[config.mk]
export PLATFORM = ihp-sg13g2
export DESIGN_NAME = enc_dec_stream
export DESIGN_NICKNAME = d
export VERILOG_FILES = /design/src/rtl/enc_dec_pkg.sv /design/src/rtl/mod_shift.sv /design/src/rtl/enc_dec_stream.sv
export SDC_FILE = /design/constraint.sdc
export NUM_CORES = 1
export LEC_CHECK = 0
export ABC_AREA = 1
export BUFFER_PORTS_ARGS = -buffer_cell sg13g2_buf_2
export CAP_MARGIN = 25
export CELL_PAD_IN_SITES_DETAIL_PLACEMENT = 1
export CELL_PAD_IN_SITES_GLOBAL_PLACEMENT = 1
export CORE_UTILIZATION = 44
export CTS_CLUSTER_SIZE = 7
export DETAILED_ROUTE_END_ITERATION = 7
export GPL_ROUTABILITY_DRIVEN = 0
export HOLD_SLACK_MARGIN = 0.05
export PLACE_DENSITY = 0.93
export SLEW_MARGIN = 20
export SYNTH_ARGS = -nofsm -noshare
export SYNTH_HDL_FRONTEND = slang
export SYNTH_SLANG_ARGS = --single-unit
export TNS_END_PERCENT = 10
[constraint.sdc]
create_clock -name CLK -period 1.7 [get_ports CLK]
set_input_delay 0.34 -clock CLK [delete_from_list [all_inputs] [get_ports CLK]]
set_output_delay 0.34 -clock CLK [all_outputs]
set_load 0.05 [all_outputs]
[src/rtl/enc_dec_pkg.sv]
// Shared constants and types for the streaming shift cipher.
package enc_dec_pkg;

    localparam logic ENC = 1'b0;
    localparam logic DEC = 1'b1;

    typedef enum logic {
        IDLE = 1'b0,
        HOLD = 1'b1
    } state_t;

    localparam int DEF_DATA_W    = 8;
    localparam int DEF_MOD       = 128;
    localparam int DEF_KEY_DEPTH = 8;
    localparam int DEF_KEY_W     = 3;

endpackage

[src/rtl/mod_shift.sv]
// Reduce a beat mod MOD, then add (encrypt) or subtract (decrypt) a pre-reduced key.
// Latency: purely combinational.
// Backpressure: none; the caller owns the handshake.
module mod_shift
    import enc_dec_pkg::*;
#(
    parameter int DATA_W = DEF_DATA_W,
    parameter int MOD    = DEF_MOD
) (
    input  logic [DATA_W-1:0] a,
    input  logic [DATA_W-1:0] k,
    input  logic              mode,
    output logic [DATA_W-1:0] result
);

    // One spare bit so MOD == 2**DATA_W and a+k never overflow.
    localparam logic [DATA_W:0] MOD_W = (DATA_W+1)'(MOD);

    logic [DATA_W:0] a_w;
    logic [DATA_W:0] a_red;
    logic [DATA_W:0] k_w;
    logic [DATA_W:0] sum;

    always_comb begin
        a_w    = {1'b0, a};
        a_red  = a_w % MOD_W;
        k_w    = {1'b0, k};
        sum    = a_red + k_w;
        result = '0;
        if (mode == ENC) begin
            if (sum >= MOD_W) begin
                result = DATA_W'(sum - MOD_W);
            end else begin
                result = DATA_W'(sum);
            end
        end else begin
            if (a_red >= k_w) begin
                result = DATA_W'(a_red - k_w);
            end else begin
                result = DATA_W'(a_red + MOD_W - k_w);
            end
        end
    end

endmodule

[src/rtl/enc_dec_stream.sv]
// Streaming Vigenere-style cipher: each accepted beat shifted by key[key_idx] mod MOD.
// Latency: one cycle, registered output.
// Backpressure: in_ready = !out_valid || out_ready; result held while stalled.
module enc_dec_stream
    import enc_dec_pkg::*;
#(
    parameter int DATA_W    = DEF_DATA_W,
    parameter int MOD       = DEF_MOD,
    parameter int KEY_DEPTH = DEF_KEY_DEPTH,
    parameter int KEY_W     = DEF_KEY_W
) (
    input  logic                         CLK,
    input  logic                         RST,
    input  logic [DATA_W-1:0]            in_data,
    input  logic                         in_mode,
    input  logic                         in_last,
    input  logic                         in_valid,
    output logic                         in_ready,
    output logic [DATA_W-1:0]            out_data,
    output logic                         out_valid,
    input  logic                         out_ready,
    output logic                         out_last,
    input  logic                         key_wr,
    input  logic [$clog2(KEY_DEPTH)-1:0] key_addr,
    input  logic [KEY_W-1:0]             key_data,
    input  logic                         key_len_wr,
    input  logic [$clog2(KEY_DEPTH):0]   key_len,
    output logic [$clog2(KEY_DEPTH)-1:0] key_idx,
    output logic                         range_err
);

    localparam int AW = $clog2(KEY_DEPTH);
    localparam int LW = AW + 1;
    localparam logic [DATA_W:0] MOD_W   = (DATA_W+1)'(MOD);
    localparam logic [LW-1:0]   DEPTH_L = LW'(KEY_DEPTH);

    state_t            state;
    state_t            state_nxt;
    logic              accept;
    logic              addr_ok;
    logic [DATA_W-1:0] key_tab [KEY_DEPTH];
    logic [DATA_W-1:0] cur_key;
    logic [DATA_W-1:0] shift_res;
    logic [DATA_W:0]   key_wide;
    logic [DATA_W-1:0] key_red;
    logic [LW-1:0]     act_len;
    logic [LW-1:0]     len_sat;
    logic [LW-1:0]     idx_inc;
    logic [AW-1:0]     idx_nxt;

    assign out_valid = (state == HOLD);
    assign in_ready  = !out_valid || out_ready;
    assign accept    = in_valid && in_ready;
    assign cur_key   = key_tab[key_idx];

    mod_shift #(
        .DATA_W (DATA_W),
        .MOD    (MOD)
    ) u_shift (
        .a      (in_data),
        .k      (cur_key),
        .mode   (in_mode),
        .result (shift_res)
    );

    generate
        if ((1 << AW) == KEY_DEPTH) begin : g_addr_full
            assign addr_ok = 1'b1;
        end else begin : g_addr_chk
            assign addr_ok = ({1'b0, key_addr} < DEPTH_L);
        end
    endgenerate

    always_comb begin
        key_wide = (DATA_W+1)'(key_data);
        key_red  = DATA_W'(key_wide % MOD_W);
    end

    always_comb begin
        if (key_len == '0) begin
            len_sat = LW'(1);
        end else if (key_len > DEPTH_L) begin
            len_sat = DEPTH_L;
        end else begin
            len_sat = key_len;
        end
    end

    // Beat advance first, then a length write may pull the index back to 0.
    always_comb begin
        idx_inc = {1'b0, key_idx} + LW'(1);
        idx_nxt = key_idx;
        if (accept) begin
            if (in_last || (idx_inc >= act_len)) begin
                idx_nxt = '0;
            end else begin
                idx_nxt = AW'(idx_inc);
            end
        end
        if (key_len_wr && ({1'b0, idx_nxt} >= len_sat)) begin
            idx_nxt = '0;
        end
    end

    always_comb begin
        state_nxt = state;
        case (state)
            IDLE:    if (accept) state_nxt = HOLD;
            HOLD:    if (out_ready && !in_valid) state_nxt = IDLE;
            default: state_nxt = IDLE;
        endcase
    end

    always_ff @(posedge CLK) begin
        if (RST) begin
            state     <= IDLE;
            out_data  <= '0;
            out_last  <= 1'b0;
            range_err <= 1'b0;
        end else begin
            state <= state_nxt;
            if (accept) begin
                out_data <= shift_res;
                out_last <= in_last;
                if ({1'b0, in_data} >= MOD_W) begin
                    range_err <= 1'b1;
                end
            end
        end
    end

    // The read for an accepted beat happens before this edge's write lands.
    always_ff @(posedge CLK) begin
        if (RST) begin
            key_idx <= '0;
            act_len <= DEPTH_L;
            for (int i = 0; i < KEY_DEPTH; i++) begin
                key_tab[i] <= '0;
            end
        end else begin
            key_idx <= idx_nxt;
            if (key_len_wr) begin
                act_len <= len_sat;
            end
            if (key_wr && addr_ok) begin
                key_tab[key_addr] <= key_red;
            end
        end
    end

endmodule

# After elaboration in Yosys (flattened, before gate mapping)
# Memory sizes are Yosys's and may differ from the RTL's. A register that Yosys moved wholly into a read port is not among the register bits.
# Cells that the tools add are included.
op_classes:
  magnitude_cmp: 6
  add_sub_neg: 6
  reduce_logical: 11
  n_bitwise: 1
  n_mux: 19
ops:
  columns: ["op", "n"]
  rows:
  - ["$mux W8", 3]
  - ["$mux W3", 5]
  - ["$add A7 B8 Y9", 1]
  - ["$ge A9 B8 Y1 const B", 1]
  - ["$add A7 B8 Y8 const B", 1]
  - ["$ge A7 B8 Y1", 1]
  - ["$ge A8 B8 Y1 const B", 1]
  - ["$mux W1", 8]
  - ["$mux W4", 2]
  - ["$sub A7 B8 Y8", 1]
  - ["$sub A8 B8 Y8", 1]
  - ["$sub A8 B8 Y8 const B", 1]
  - ["$add A3 B1 Y4 const B", 1]
  - ["$ge A3 B4 Y1", 1]
  - ["$ge A4 B4 Y1", 1]
  - ["$gt A4 B4 Y1 const B", 1]
  - ["$logic_not A4 Y1", 1]
  - ["$logic_and A1 B1 Y1", 3]
  - ["$reduce_or A3 Y1", 1]
  - ["$logic_not A1 Y1", 2]
  - ["$logic_or A1 B1 Y1", 2]
  - ["$pmux W1 S2", 1]
  - ["$reduce_and A2 Y1", 1]
  - ["$reduce_or A2 Y1", 1]
  - ["$not A1 Y1", 1]
totals:
  n_memories: 1
  out_inout_bits: 15
  inputBits: 26
  reg_bits: 18
  wordCells: 50
  ramBits: 24
memory_table:
  columns: ["name", "depth", "width", "rd", "rd_ports_with_merged_regs", "wr", "line", "source"]
  rows:
  - ["key_tab", 8, 3, 1, 1, 8, "enc_dec_stream.sv:41", "logic [DATA_W-1:0] key_tab [KEY_DEPTH];"]

# Logic depth before layout (Yosys ltp)
# Gate-level depths: netlist of the first run.
depth:
  ltp_word: 9
  depth_mapped: 18
  mapped_depth_nobuf: 17

# Modules after synthesis
# Synthesis of the first run repeated with hierarchy kept, for this count alone.
hier_totals:
  cells_unflattened: 333
  area_unflattened_um2: 4561.4
by_module_without_submodules:
  columns: ["mod", "seq_area_each_um2", "cells_per_inst", "instances", "area_per_inst_um2"]
  rows:
  - ["enc_dec_stream", 2057.5, 250, 1, 3832.0]
  - ["mod_shift", 0.0, 83, 1, 729.4]

# Worst setup path after synthesis of the first run
# OpenSTA, ideal clock, no wires.
synth_path:
  path_kind: "reg2reg"
  from: "reg state, in the netlist out_valid"
  to: "reg key_idx[2]"
  t_arrival_ns: 1.474
  slack_ns: 0.094
  setup_time_ns: 0.132
  stages_incl_launch_ff: 12
  cell_sequence: "dfrbpq_1 -> nand2b_1 -> nand2_1 -> nor3_1 -> nand2_1 -> inv_1 -> a21oi_1 -> nor2b_1 -> a21oi_1 -> nor2_1 -> nor2_1 -> nor3_1"
synth_via:
  elab_chain_cells: 7
synth_lines:
  columns: ["element", "line", "source"]
  rows:
  - ["start: declaration", "enc_dec_stream.sv:37", "state_t state;"]
  - ["start signal: assignment", "enc_dec_stream.sv:121", "state <= state_nxt;"]
  - ["$logic_not A1 Y1 *", "enc_dec_stream.sv:52", "assign in_ready = !out_valid || out_ready;"]
  - ["$logic_or A1 B1 Y1 *", "enc_dec_stream.sv:52", null]
  - ["named net in_ready", "enc_dec_stream.sv:18", "output logic in_ready,"]
  - ["$logic_and A1 B1 Y1 *", "enc_dec_stream.sv:53", "assign accept = in_valid && in_ready;"]
  - ["$mux W3 *", "enc_dec_stream.sv:93", "if (accept) begin"]
  - ["$ge A3 B4 Y1", "enc_dec_stream.sv:100", "if (key_len_wr && ({1'b0, idx_nxt} >= len_sat)) begin"]
  - ["$logic_and A1 B1 Y1", "enc_dec_stream.sv:100", null]
  - ["$reduce_or A2 Y1 (no source line)", null, null]
  - ["end signal: assignment", "enc_dec_stream.sv:141", "key_idx <= idx_nxt;"]
  - ["end: declaration", "enc_dec_stream.sv:28", "output logic [$clog2(KEY_DEPTH)-1:0] key_idx,"]
# Mark *: on every way through the listed nets, which the timed path passes. The rest lies on a longest branch.
# A chain may end at the register's enable or synchronous reset.

# Worst setup path after layout of the first run
layout_path:
  from: "reg key_idx[0]"
  to: "reg key_idx[1]"
layout_via:
  elab_chain_cells: 8
layout_lines:
  columns: ["element", "line", "source"]
  rows:
  - ["$add A3 B1 Y4", "enc_dec_stream.sv:91", "idx_inc = {1'b0, key_idx} + LW'(1);"]
  - ["$ge A4 B4 Y1", "enc_dec_stream.sv:94", "if (in_last || (idx_inc >= act_len)) begin"]
  - ["$logic_or A1 B1 Y1", "enc_dec_stream.sv:94", null]
  - ["$mux W3", "enc_dec_stream.sv:94", null]
  - ["$mux W3 *", "enc_dec_stream.sv:93", null]
  - ["$ge A3 B4 Y1", "enc_dec_stream.sv:100", null]
  - ["$logic_and A1 B1 Y1", "enc_dec_stream.sv:100", null]
  - ["$reduce_or A2 Y1 (no source line)", null, null]
# Every way passes the cells marked *; elsewhere a longest branch is shown, timed or not.

==> reports/qor.txt, run 1 <==
OUTCOME
----------------------------------------------------------------------------------------
Outcome ...................................................................    completed

MIN PATH
----------------------------------------------------------------------------------------
Cells on Worst Hold Path ..................................................            2
End of the worst hold path ................................................     out_last
Hold_sp ...................................................................     out_last
Path category of the worst min-delay check ................................ flop to flop

LAYOUT
----------------------------------------------------------------------------------------
P&R area growth vs syn ....................................................       19.92%
Number of filler cells placed in the layout ...............................          672
Final non-filler cell area ................................................     5068 um2
Multi-input combinational cell area .......................................     1929 um2
Final core occ ............................................................       0.5503
Final #Nets ...............................................................          414
Ratio of cells with drive above 1 in the final layout .....................       0.1934
Register cell area after layout ...........................................     2012 um2
Ant diodes ................................................................            0

SYNTH
----------------------------------------------------------------------------------------
Most frequently used flop master after synthesis ..........................     dfrbpq_1
Ranking of synthesized cells by instance count ............................ nand3_1, o21ai_1, dfrbpq_1
Top-area cell type share of the netlist area ..............................       0.4753
Cell taking the most area after synthesis .................................     dfrbpq_1
Seq/Total Area, Yosys .....................................................       0.4753
Avg Inst Size Synth .......................................................    14.57 um2
Number of different library cells in the post-synthesis netlist ...........           27
Cell count after synthesis ................................................          290
Top-count cell post-synth .................................................      nand3_1
Main area contributors after synthesis .................................... dfrbpq_1, nand3_1, o21ai_1
Netlist area before placement .............................................     4226 um2
Count of yosys warnings during synthesis ..................................            1
Synthesis-stage register bit count ........................................           41

ROUTE
----------------------------------------------------------------------------------------
Final antenna-violating net count .........................................            0
Post-DR vias/cell .........................................................        5.545
WL per Instance ...........................................................     23.45 um
Total vias in the final route .............................................        2,179
Number of remaining DRC errors ............................................            0
Routed wl Metal3 ..........................................................      3818 um
Metal4 routed wirelength ..................................................       234 um
Drt first pass iters ......................................................            4
Starting DRT DRC Count ....................................................          119
Wirelength, routed ........................................................      9217 um
Total routed wire length on the Metal2 layer ..............................      5164 um

SETUP PATH
----------------------------------------------------------------------------------------
Top fanout value on the critical path .....................................            6
End of the worst register-to-register path ................................   key_idx[1]
Worst R2R Path Depth ......................................................           14
Dominant delay contributor by cell family on the critical path ............ simple AND/OR/NAND/NOR gates
R2r setup slk .............................................................       120 ps
Required time at the endpoint of the critical path ........................      1800 ps
Element type at the critical path end .....................................         flop
Worst path max stage delay ................................................       230 ps
Critical-path cell list ................................................... buf_2 > nand2_2 > xnor2_1 > nand2b_1 > o21ai_1 > nand3_1 > nand2_1 > inv_1 > a22oi_1 > nand2b_1 > a21oi_1 > nor2_1 > nor2_1 > nor3_2
Startpoint kind of the worst setup timing path ............................         flop
Origin of the critical flop-to-flop path ..................................   key_idx[0]
Critical path type ........................................................ flop to flop
WP buf/inv ................................................................            2
WP data arrival ...........................................................      1680 ps
Cell type of the slowest stage on the worst timing path ...................     dfrbpq_2

FLOORPLANNING
----------------------------------------------------------------------------------------
Tap cell count ............................................................            0
Placeable core region .....................................................     9208 um2
DIE WIDTH .................................................................       133 um
Num ports .................................................................           41
Site Rows .................................................................           25
Area of the die ...........................................................   17,690 um2
Overall die height ........................................................       133 um
Initial core utilization ..................................................       0.4589

TIMING
----------------------------------------------------------------------------------------
Fmax achieved .............................................................    632.1 MHz
Post-Route Setup TNS ......................................................         0 ps
Fin. max-slew vios ........................................................            0
Layout Skew ...............................................................     4.406 ps
Worst rel slew slack ......................................................       0.8836
Final number of setup-violating endpoints .................................            0
Post-route minimum period .................................................      1582 ps
Least-Margin Pin Slew .....................................................     291.9 ps
Portion of the clock cycle consumed by the worst path in the final layout .       0.9306
Pins over their fanout limit ..............................................            0
Fin. Hold Viols ...........................................................            0

GRT
----------------------------------------------------------------------------------------
Grt total ovfl ............................................................            0
Number of global-route vias before repair .................................        2,317
Antenna violations before repair ..........................................            0
Largest net degree at the start of global routing .........................            9
Tot GR Track Use ..........................................................      0.07394
Wire length of the first global-routing pass ..............................    14,680 um

PLACEMENT
----------------------------------------------------------------------------------------
Hpwl dp ...................................................................      7209 um
Number of buffers added on ports ..........................................           39
Post-placement cell area ..................................................     4839 um2

POWER
----------------------------------------------------------------------------------------
Worst voltage drop across the vdd grid ....................................   0.006292 V
Reported leakage power ....................................................     234.2 nW
Total chip power ..........................................................     2.036 mW
Pwr Density ............................................................... 401.7 nW/um2

CTS
----------------------------------------------------------------------------------------
CTS tree ..................................................................         done
Master cell of the clock root buffer ......................................        buf_4
Number of clock sinks .....................................................           41
Hold buffer count at cts ..................................................            0
Clock insertion delay at the later pin of the skew report .................       230 ps
CTS clock-pin slew for the worst setup and hold paths .....................        50 ps
Number of levels the H-tree was split into ................................            3
Num CTS Buffers ...........................................................            9
Buffer levels on the longest clock path ...................................            2

FLOW RUN
----------------------------------------------------------------------------------------
Max capacitance violation total ...........................................            0

==> report_power, final <==
part	internal (mW)	total [mW]	switching (mW)
combinational	0.0770	0.236	0.159
clock	0.207	0.439	0.232
sequential	1.34	1.36	0.0157
total	1.63	2.04	0.407
==> flip-flops by register name, summed over array words and instances, names as in the netlist <==
register and flops:
act_len 4, range_err 1, out_last 1, out_valid 1, out_data 7, key_tab 24
key_idx 3
==> placed cells by master (no fill, tap or decap), types with 3 or more instances in the layout <==
cell type	n
buf_1	14
tiehi	41
xnor2_1	4
nor2b_1	4
nand2b_1	15
dfrbpq_1	39
nand2_2	15
nor2_1	12
buf_2	41
buf_4	9
inv_1	34
nor3_1	7
o21ai_1	42
a22oi_1	3
nand2_1	29
nor3_2	3
nand3_1	44
a21oi_1	21
==> repair_timing <==
action | CTS | global route
resized for setup | 1 | 5
setup buffers | 0 | 5
setup endpoints to repair | 1 | 5
pin swaps | 0 | 3
==> kinds of logic (layout without fill, tap and decap cells) <==
| group | count (synthesis) | in the layout | synth area share |
|---|---|---|---|
| other | 2 | 42 | 0.003435 |
| XOR/XNOR | 6 | 6 | 0.02061 |
| AND/OR/NAND/NOR | 136 | 136 | 0.2851 |
| flip-flops | 41 | 41 | 0.4753 |
| AO/OA/AOI/OAI | 67 | 67 | 0.1464 |
| buffers and inverters | 38 | 101 | 0.06913 |
==> metal layers <==
metal / vias up / global-route usage / part of all wire
Metal5: - / 0 / 0
Metal4: 0 / 0 / 0.025
Metal3: 36 / 0.1072 / 0.41
Metal2: 976 / 0.2002 / 0.56
Metal1: 1167 / - / -
==> layout make-up <==
type	instances	area share
clock buffers	9	0.02578
clock inverters	7	0.007519
inverters	30	0.03545
multi-input cells	209	0.3806
flip-flops and latches	41	0.3971
tie cells	42	0.06015
repair buffers	55	0.09345
==> how the worst max path moves through the flow <==
stage / from / to / slack, ps / depth (start not counted)
2_1_floorplan: out_valid / key_idx[2] / 90 / 11
3_3_place_gp: key_idx[0] / key_idx[1] / 170 / 14
3_5_place_dp: key_idx[0] / out_data[6] / 50 / 14
4_1_cts: key_idx[0] / key_idx[1] / 30 / 14
5_1_grt: key_idx[0] / key_idx[1] / -70 / 15
6_report: key_idx[0] / key_idx[1] / 120 / 14
==> through the flow <==
stage	hold WS, ps	std cells	setup slack, ps
after floorplan	265.7	330	94.36
after global placement	274.6	372	172.4
after detailed placement	278.0	372	54.50
after CTS	282.4	388	28.36
after global routing	282.0	393	-65.72
final	290.7	393	118.0
==> worst register-to-register path: stages (launching register included) <==
cell      delay, ps
dfrbpq_2        230
buf_2           120
nand2_2          80
xnor2_1         140
nand2b_1         90
o21ai_1          50
nand3_1          80
nand2_1          50
inv_1            50
a22oi_1         150
nand2b_1        120
a21oi_1          60
nor2_1           60
nor2_1           80
nor3_2           90
No activity file was read; power rests on OpenSTA's default activity.
==> inputs of run 2 (changes only) <==
Settings changed: ABC_AREA 1 to not set, CORE_UTILIZATION 44 to 45, SKIP_LAST_GASP set to 1.
==> run 2 against run 1 <==
  * Cell count increased by 4.6%
  * Maximum frequency decreased by 3.8%
  * Worst setup slack got worse by 62 ps
  * Wire length increased by 14%
  * Synthesized cell count increased by 5.2%
  * Sequential power about the same
  * Power decreased by 0.74%
  * Critical path type unchanged
==> reports/qor.txt, run 2 <==
OUTCOME
----------------------------------------------------------------------------------------
Outcome ...................................................................    completed   unchanged

GRT
----------------------------------------------------------------------------------------
Tot GR Track Use ..........................................................      0.08051   was 0.07394
Grt total ovfl ............................................................            0   unchanged
Number of global-route vias before repair .................................        2,479   was 2,317
Antenna violations before repair ..........................................            0   unchanged
Wire length of the first global-routing pass ..............................    16,340 um   was 14,680 um
Largest net degree at the start of global routing .........................            9   unchanged

LAYOUT
----------------------------------------------------------------------------------------
Final core occ ............................................................       0.5520   was 0.5503
Multi-input combinational cell area .......................................     2359 um2   was 1929 um2
Ratio of cells with drive above 1 in the final layout .....................       0.1509   was 0.1934
Most common library cell in the layout ignoring fill and taps .............      nand2_1   was nand3_1
Max FFs per register ......................................................           24   unchanged
Number of filler cells placed in the layout ...............................          711   was 672
Most frequent cells in the layout ......................................... nand2_1, buf_2, tiehi   was nand3_1, o21ai_1, tiehi, buf_2, dfrbpq_1
Final #Nets ...............................................................          432   was 414
P&R area growth vs syn ....................................................       18.99%   was 19.92%
Ant diodes ................................................................            0   unchanged
Register cell area after layout ...........................................     2012 um2   unchanged
Largest registers ranked by flip-flop count ............................... key_tab: 24 flops, out_data: 7 flops, act_len: 4 flops   unchanged
Most flop-heavy register ..................................................      key_tab   unchanged

TIMING
----------------------------------------------------------------------------------------
Fmax achieved .............................................................    608.1 MHz   was 632.1 MHz
Layout Skew ...............................................................     6.922 ps   was 4.406 ps
Portion of the clock cycle consumed by the worst path in the final layout .       0.9673   was 0.9306
Least-Margin Pin Slew .....................................................     427.2 ps   was 291.9 ps
Fin. Hold Viols ...........................................................            0   unchanged
Worst rel slew slack ......................................................       0.8296   was 0.8836
Pins over their fanout limit ..............................................            0   unchanged
Fin. max-slew vios ........................................................            0   unchanged
Post-route minimum period .................................................      1644 ps   was 1582 ps
Final number of setup-violating endpoints .................................            0   unchanged
Unrepaired setup endpoints after global routing ...........................          yes
Post-Route Setup TNS ......................................................         0 ps   unchanged
Final worst setup slack ...................................................     55.61 ps   was 118.0 ps

SYNTH
----------------------------------------------------------------------------------------
Simple-gate portion of the synthesized area ...............................       0.2602   was 0.2851
Top-area cell type share of the netlist area ..............................       0.4371   was 0.4753
Cell count after synthesis ................................................          305   was 290
Compound-gate portion of the synthesized area .............................       0.1523   was 0.1464
Count of yosys warnings during synthesis ..................................            1   unchanged
Seq/Total Area, Yosys .....................................................       0.4371   was 0.4753
Cell taking the most area after synthesis .................................     dfrbpq_1   unchanged
Synthesis-stage register bit count ........................................           41   unchanged
Most frequently used flop master after synthesis ..........................     dfrbpq_1   unchanged
Avg Inst Size Synth .......................................................    15.07 um2   was 14.57 um2
Number of different library cells in the post-synthesis netlist ...........           32   was 27
Ranking of synthesized cells by instance count ............................ nand2_1, dfrbpq_1, o21ai_1   was nand3_1, o21ai_1, dfrbpq_1
Netlist area before placement .............................................     4596 um2   was 4226 um2
Mux contribution to synthesized area ......................................      0.07343   was 0
Main combinational cell family by area after synthesis .................... simple AND/OR/NAND/NOR gates   unchanged
Top-count cell post-synth .................................................      nand2_1   was nand3_1
Share of the synthesized netlist area taken by xor and xnor gates .........      0.02527   was 0.02061
Main area contributors after synthesis .................................... dfrbpq_1, nand2_1, o21ai_1   was dfrbpq_1, nand3_1, o21ai_1

SETUP PATH
----------------------------------------------------------------------------------------
Critical path type ........................................................ flop to flop   unchanged
Element type at the critical path end .....................................         flop   unchanged
Startpoint kind of the worst setup timing path ............................         flop   unchanged
WP data arrival ...........................................................      1760 ps   was 1680 ps
Required time at the endpoint of the critical path ........................      1820 ps   was 1800 ps
Top fanout value on the critical path .....................................            8   was 6

CTS
----------------------------------------------------------------------------------------
Num CTS Buffers ...........................................................            9   unchanged
CTS tree ..................................................................         done   unchanged
Number of levels the H-tree was split into ................................            3   unchanged
Clock insertion delay at the later pin of the skew report .................       240 ps   was 230 ps
Hold buffer count at cts ..................................................            0   unchanged
Master cell of the clock root buffer ......................................        buf_4   unchanged
Buffer levels on the longest clock path ...................................            2   unchanged
Number of clock sinks .....................................................           41   unchanged
CTS clock-pin slew for the worst setup and hold paths .....................        50 ps   about the same

POWER
----------------------------------------------------------------------------------------
Total chip power ..........................................................     2.021 mW   was 2.036 mW
Pwr Density ............................................................... 369.5 nW/um2   was 401.7 nW/um2
Worst voltage drop across the vdd grid ....................................   0.006206 V   was 0.006292 V
Reported leakage power ....................................................     255.2 nW   was 234.2 nW

FLOORPLANNING
----------------------------------------------------------------------------------------
Area of the die ...........................................................   18,510 um2   was 17,690 um2
DIE WIDTH .................................................................     136.1 um   was 133 um
Placeable core region .....................................................     9907 um2   was 9208 um2
Tap cell count ............................................................            0   unchanged
Site Rows .................................................................           26   was 25
Initial core utilization ..................................................       0.4639   was 0.4589
Overall die height ........................................................     136.1 um   was 133 um
Num ports .................................................................           41   unchanged

ROUTE
----------------------------------------------------------------------------------------
Total vias in the final route .............................................        2,371   was 2,179
Wirelength, routed ........................................................    10,520 um   was 9217 um
Final antenna-violating net count .........................................            0   unchanged
Routed wl Metal3 ..........................................................      3835 um   was 3818 um
Metal4 routed wirelength ..................................................       281 um   was 234 um
Drt first pass iters ......................................................            4   unchanged
Post-DR vias/cell .........................................................        5.769   was 5.545
Starting DRT DRC Count ....................................................          178   was 119
Total routed wire length on the Metal2 layer ..............................      6406 um   was 5164 um
Number of remaining DRC errors ............................................            0   unchanged
WL per Instance ...........................................................     25.60 um   was 23.45 um

PLACEMENT
----------------------------------------------------------------------------------------
Number of buffers added on ports ..........................................           39   unchanged
Setup Slack @ Placement ...................................................    -15.78 ps   was 54.50 ps
Hpwl dp ...................................................................      8382 um   was 7209 um

MIN PATH
----------------------------------------------------------------------------------------
Path category of the worst min-delay check ................................ input pin to flop   was flop to flop

FLOW RUN
----------------------------------------------------------------------------------------
Max capacitance violation total ...........................................            0   unchanged

run 2: kinds of logic (layout without fill, tap and decap cells):
logic type / after synthesis / in the layout
xor gates and xnor gates: 8 / 8
AOI/OAI and AO/OA: 72 / 72
other: 2 / 42
muxes: 12 / 12
DFF: 41 / 41
and+or+nand+nor: 144 / 144
buffers and inverters: 26 / 92
run 2: routing by layer:
metal,up-vias,global-route usage,part of all wire
Metal3,42,0.1025,0.36
Metal1,1244,-,-
Metal2,1085,0.2347,0.61
Metal5,-,0,0
Metal4,0,0.0007637,0.027
run 2: power by group:
group | switching (mW) | total (mW) | internal, mW
logic | 0.140 | 0.218 | 0.0781
registers | 0.0137 | 1.35 | 1.34
clock network | 0.243 | 0.450 | 0.207
run 2: path summary, 6_finish.rpt:
check	start	end	slack, ps	depth (start not counted)
max reg2reg	key_idx[0]	out_data[6]	60	8
min	in_data[7]	range_err	290	3
max	key_idx[0]	out_data[6]	60	8
min reg2reg	range_err	range_err	290	2
run 2: what timing repair did:
item / in CTS / in global routing
setup buffers: 0 / 5
pin swaps: 0 / 5
cloned: 0 / 0
resized for setup: 2 / 9
setup endpoints to repair: 6 / 7
run 2: cell type report:
| class | instances | share of cell area |
|---|---|---|
| Clock buffer | 9 | 0.02389 |
| Clock inverter | 7 | 0.006967 |
| Inverter | 12 | 0.01194 |
| Multi-Input combinational cell | 236 | 0.4313 |
| Sequential cell | 41 | 0.3679 |
| Tie cell | 42 | 0.05574 |
| Timing Repair Buffer | 64 | 0.1022 |
run 2: critical path, stage by stage, from the launching register on:
cell and delay, ps:
dfrbpq_1 250, mux4_1 270, mux2_2 200, a22oi_1 170, nor3_1 80, nor4_2 230
o21ai_1 130, mux2_1 150, o21ai_1 40
run 2: through the flow:
stage,hold WS [ps],instances,instance area (um2)
5_1_grt,276.6,411,5469
6_report,292.9,411,5469
3_5_place_dp,283.3,390,5231
3_3_place_gp,272.6,390,5231
4_1_cts,285.0,406,5403
2_1_floorplan,271.8,345,4886
==> inputs of run 3 (changes only) <==
Settings changed: GPL_ROUTABILITY_DRIVEN 0 to not set, SETUP_SLACK_MARGIN set to 0.2.
==> run 3 against run 2 <==
  * Via count decreased by 2.7%
  * Worst setup slack improved by 78 ps
  * Sequential share of layout area increased by 0.28 points
  * Critical path depth unchanged
  * Power decreased by 0.78%
  * Register-to-register slack improved by 80 ps
  * Critical path type unchanged
  * Largest power group unchanged
==> reports/qor.txt, run 3 (synthesis results as in run 2) <==
PLACEMENT
----------------------------------------------------------------------------------------
Post-placement cell area ..................................................     5206 um2   was 5231 um2
Final weighted congestion in routability-driven placement .................       0.4804
Instance count after placement with tap cells included ....................          386   was 390
Hpwl dp ...................................................................      7693 um   was 8382 um
Setup Slack @ Placement ...................................................     100.8 ps   was -15.78 ps
Number of buffers added on ports ..........................................           39   unchanged

GRT
----------------------------------------------------------------------------------------
Antenna violations before repair ..........................................            0   unchanged
Largest net degree at the start of global routing .........................            9   unchanged
Grt total ovfl ............................................................            0   unchanged
Tot GR Track Use ..........................................................      0.07495   was 0.08051
Number of global-route vias before repair .................................        2,479   unchanged
Wire length of the first global-routing pass ..............................    15,600 um   was 16,340 um

CTS
----------------------------------------------------------------------------------------
Number of clock sinks .....................................................           41   unchanged
Buffer levels on the longest clock path ...................................            2   unchanged
Master cell of the clock root buffer ......................................        buf_4   unchanged
CTS clock-pin slew for the worst setup and hold paths .....................        50 ps   about the same
Number of levels the H-tree was split into ................................            3   unchanged
CTS tree ..................................................................         done   unchanged
Num CTS Buffers ...........................................................            9   unchanged
Hold buffer count at cts ..................................................            0   unchanged
Clock insertion delay at the later pin of the skew report .................       230 ps   was 240 ps

LAYOUT
----------------------------------------------------------------------------------------
Final #Nets ...............................................................          428   was 432
Most flop-heavy register ..................................................      key_tab   unchanged
Most frequent cells in the layout ......................................... nand2_1, buf_2, tiehi   unchanged
Largest registers ranked by flip-flop count ............................... key_tab: 24 flops, out_data: 7 flops, act_len: 4 flops   unchanged
Final non-filler cell area ................................................     5432 um2   was 5469 um2
Number of filler cells placed in the layout ...............................          719   was 711
Most common library cell in the layout ignoring fill and taps .............      nand2_1   unchanged
Max FFs per register ......................................................           24   unchanged
Ratio of cells with drive above 1 in the final layout .....................       0.1499   was 0.1509
P&R area growth vs syn ....................................................       18.20%   was 18.99%
Ant diodes ................................................................            0   unchanged
Post-route insts no fill ..................................................          407   was 411

OUTCOME
----------------------------------------------------------------------------------------
Outcome ...................................................................    completed   unchanged

SETUP PATH
----------------------------------------------------------------------------------------
Origin of the critical flop-to-flop path ..................................   key_idx[1]   was key_idx[0]
Required time at the endpoint of the critical path ........................      1810 ps   was 1820 ps
Worst setup path startpoint ...............................................   key_idx[1]   was key_idx[0]
Element type at the critical path end .....................................         flop   unchanged
WP data arrival ...........................................................      1680 ps   was 1760 ps
Startpoint kind of the worst setup timing path ............................         flop   unchanged
Top fanout value on the critical path .....................................            6   was 8
Critical path type ........................................................ flop to flop   unchanged

FLOORPLANNING
----------------------------------------------------------------------------------------
Initial core utilization ..................................................       0.4639   unchanged
DIE WIDTH .................................................................     136.1 um   unchanged
Overall die height ........................................................     136.1 um   unchanged
Area of the die ...........................................................   18,510 um2   unchanged
Placeable core region .....................................................     9907 um2   unchanged
Num ports .................................................................           41   unchanged
Site Rows .................................................................           26   unchanged
Tap cell count ............................................................            0   unchanged

TIMING
----------------------------------------------------------------------------------------
Pins over their fanout limit ..............................................            0   unchanged
Post-route minimum period .................................................      1566 ps   was 1644 ps
Final worst setup slack ...................................................     133.6 ps   was 55.61 ps
Fmax achieved .............................................................    638.4 MHz   was 608.1 MHz
Fin. max-slew vios ........................................................            0   unchanged
Post-Route Setup TNS ......................................................         0 ps   unchanged
Least-Margin Pin Slew .....................................................     453.1 ps   was 427.2 ps
Final number of setup-violating endpoints .................................            0   unchanged
Worst rel slew slack ......................................................       0.8193   was 0.8296
Portion of the clock cycle consumed by the worst path in the final layout .       0.9214   was 0.9673
Layout Skew ...............................................................     4.185 ps   was 6.922 ps
Fin. Hold Viols ...........................................................            0   unchanged
Unrepaired setup endpoints after global routing ...........................          yes   unchanged

ROUTE
----------------------------------------------------------------------------------------
Number of remaining DRC errors ............................................            0   unchanged
Total vias in the final route .............................................        2,308   was 2,371
Post-DR vias/cell .........................................................        5.671   was 5.769
Routed wl Metal3 ..........................................................      3676 um   was 3835 um
Total routed wire length on the Metal2 layer ..............................      5752 um   was 6406 um
Wirelength, routed ........................................................      9650 um   was 10,520 um
Drt first pass iters ......................................................            4   unchanged
Highest routed layer ......................................................       Metal4   unchanged
Metal4 routed wirelength ..................................................       222 um   was 281 um
Starting DRT DRC Count ....................................................          154   was 178
WL per Instance ...........................................................     23.71 um   was 25.60 um
Final antenna-violating net count .........................................            0   unchanged

POWER
----------------------------------------------------------------------------------------
Portion of total power attributed to the clock network ....................        0.220   was 0.223
Sw Share ..................................................................       0.1908   was 0.1964
Reported leakage power ....................................................     257.6 nW   was 255.2 nW
Proportion of power drawn by combinational gates ..........................        0.105   was 0.108
Switching power ...........................................................     382.5 uW   was 396.9 uW
Total chip power ..........................................................     2.005 mW   was 2.021 mW
Cell-internal power .......................................................     1.622 mW   was 1.623 mW
Worst voltage drop across the vdd grid ....................................   0.002683 V   was 0.006206 V
Part of the power in registers ............................................        0.675   was 0.669
Pwr Density ............................................................... 369.1 nW/um2   was 369.5 nW/um2

FLOW RUN
----------------------------------------------------------------------------------------
Max capacitance violation total ...........................................            0   unchanged

MIN PATH
----------------------------------------------------------------------------------------
Hold_sp ...................................................................          RST   was in_data[7]
Path category of the worst min-delay check ................................ input pin to flop   unchanged

run 3: cell types whose count changed in the layout (fill, tap and decap cells not counted), sizes merged:
cell / before / now
buf: 73 / 69
run 3: stage by stage:
stage	utilization	hold WS, ps
3_5_place_dp	0.5255	273.0
3_3_place_gp	0.5255	272.3
2_1_floorplan	-	271.8
5_1_grt	0.5484	265.6
6_report	0.5484	276.7
4_1_cts	0.5473	277.5
run 3: final timing paths:
kind                 end  cells after the start  slack (ps)
min reg2reg    range_err                      2         290
max reg2reg  out_data[5]                      8         130
min           act_len[2]                      2         280
max          out_data[5]                      8         130
run 3: cell type report:
| class | count | area (um2) | share of cell area |
|---|---|---|---|
| Timing Repair Buffer | 60 | 515.3 | 0.09486 |
| Sequential cell | 41 | 2014 | 0.3707 |
| Inverter | 12 | 65.32 | 0.01202 |
| Clock inverter | 7 | 38.10 | 0.007014 |
| Tie cell | 42 | 304.8 | 0.05611 |
| Multi-Input combinational cell | 236 | 2364 | 0.4352 |
| Clock buffer | 9 | 130.6 | 0.02405 |
run 3: critical path, cell delays in order (launching register included):
cell and delay (ps):
dfrbpq_2 260, mux4_1 250, mux2_2 170, a22oi_1 180, nor2_1 80, nor4_2 210
o21ai_1 110, mux2_1 150, o21ai_1 40
run 3: repair_timing:
item                                   in CTS  in global routing
setup endpoints to repair                   7                  8
setup buffers                               4                  1
pin swaps                                   7                  4
endpoints found under the hold margin       0                  0
resized for setup                           5                  2
run 3: power by group through the flow:
| stage | sequential, mW | clock [mW] | combinational, mW |
|---|---|---|---|
| after floorplan | 1.39 | 0 | 0.110 |
| after global placement | 1.37 | 0 | 0.200 |
| after detailed placement | 1.37 | 0 | 0.206 |
| after CTS | 1.35 | 0.452 | 0.209 |
| after global routing | 1.35 | 0.499 | 0.233 |
| final | 1.35 | 0.441 | 0.211 |
run 3: layer usage:
metal / vias to the layer above / global-route usage
Metal1: 1239 / -
Metal2: 1038 / 0.2103
Metal3: 31 / 0.1018
Metal4: 0 / 0.0007637
Metal5: - / 0
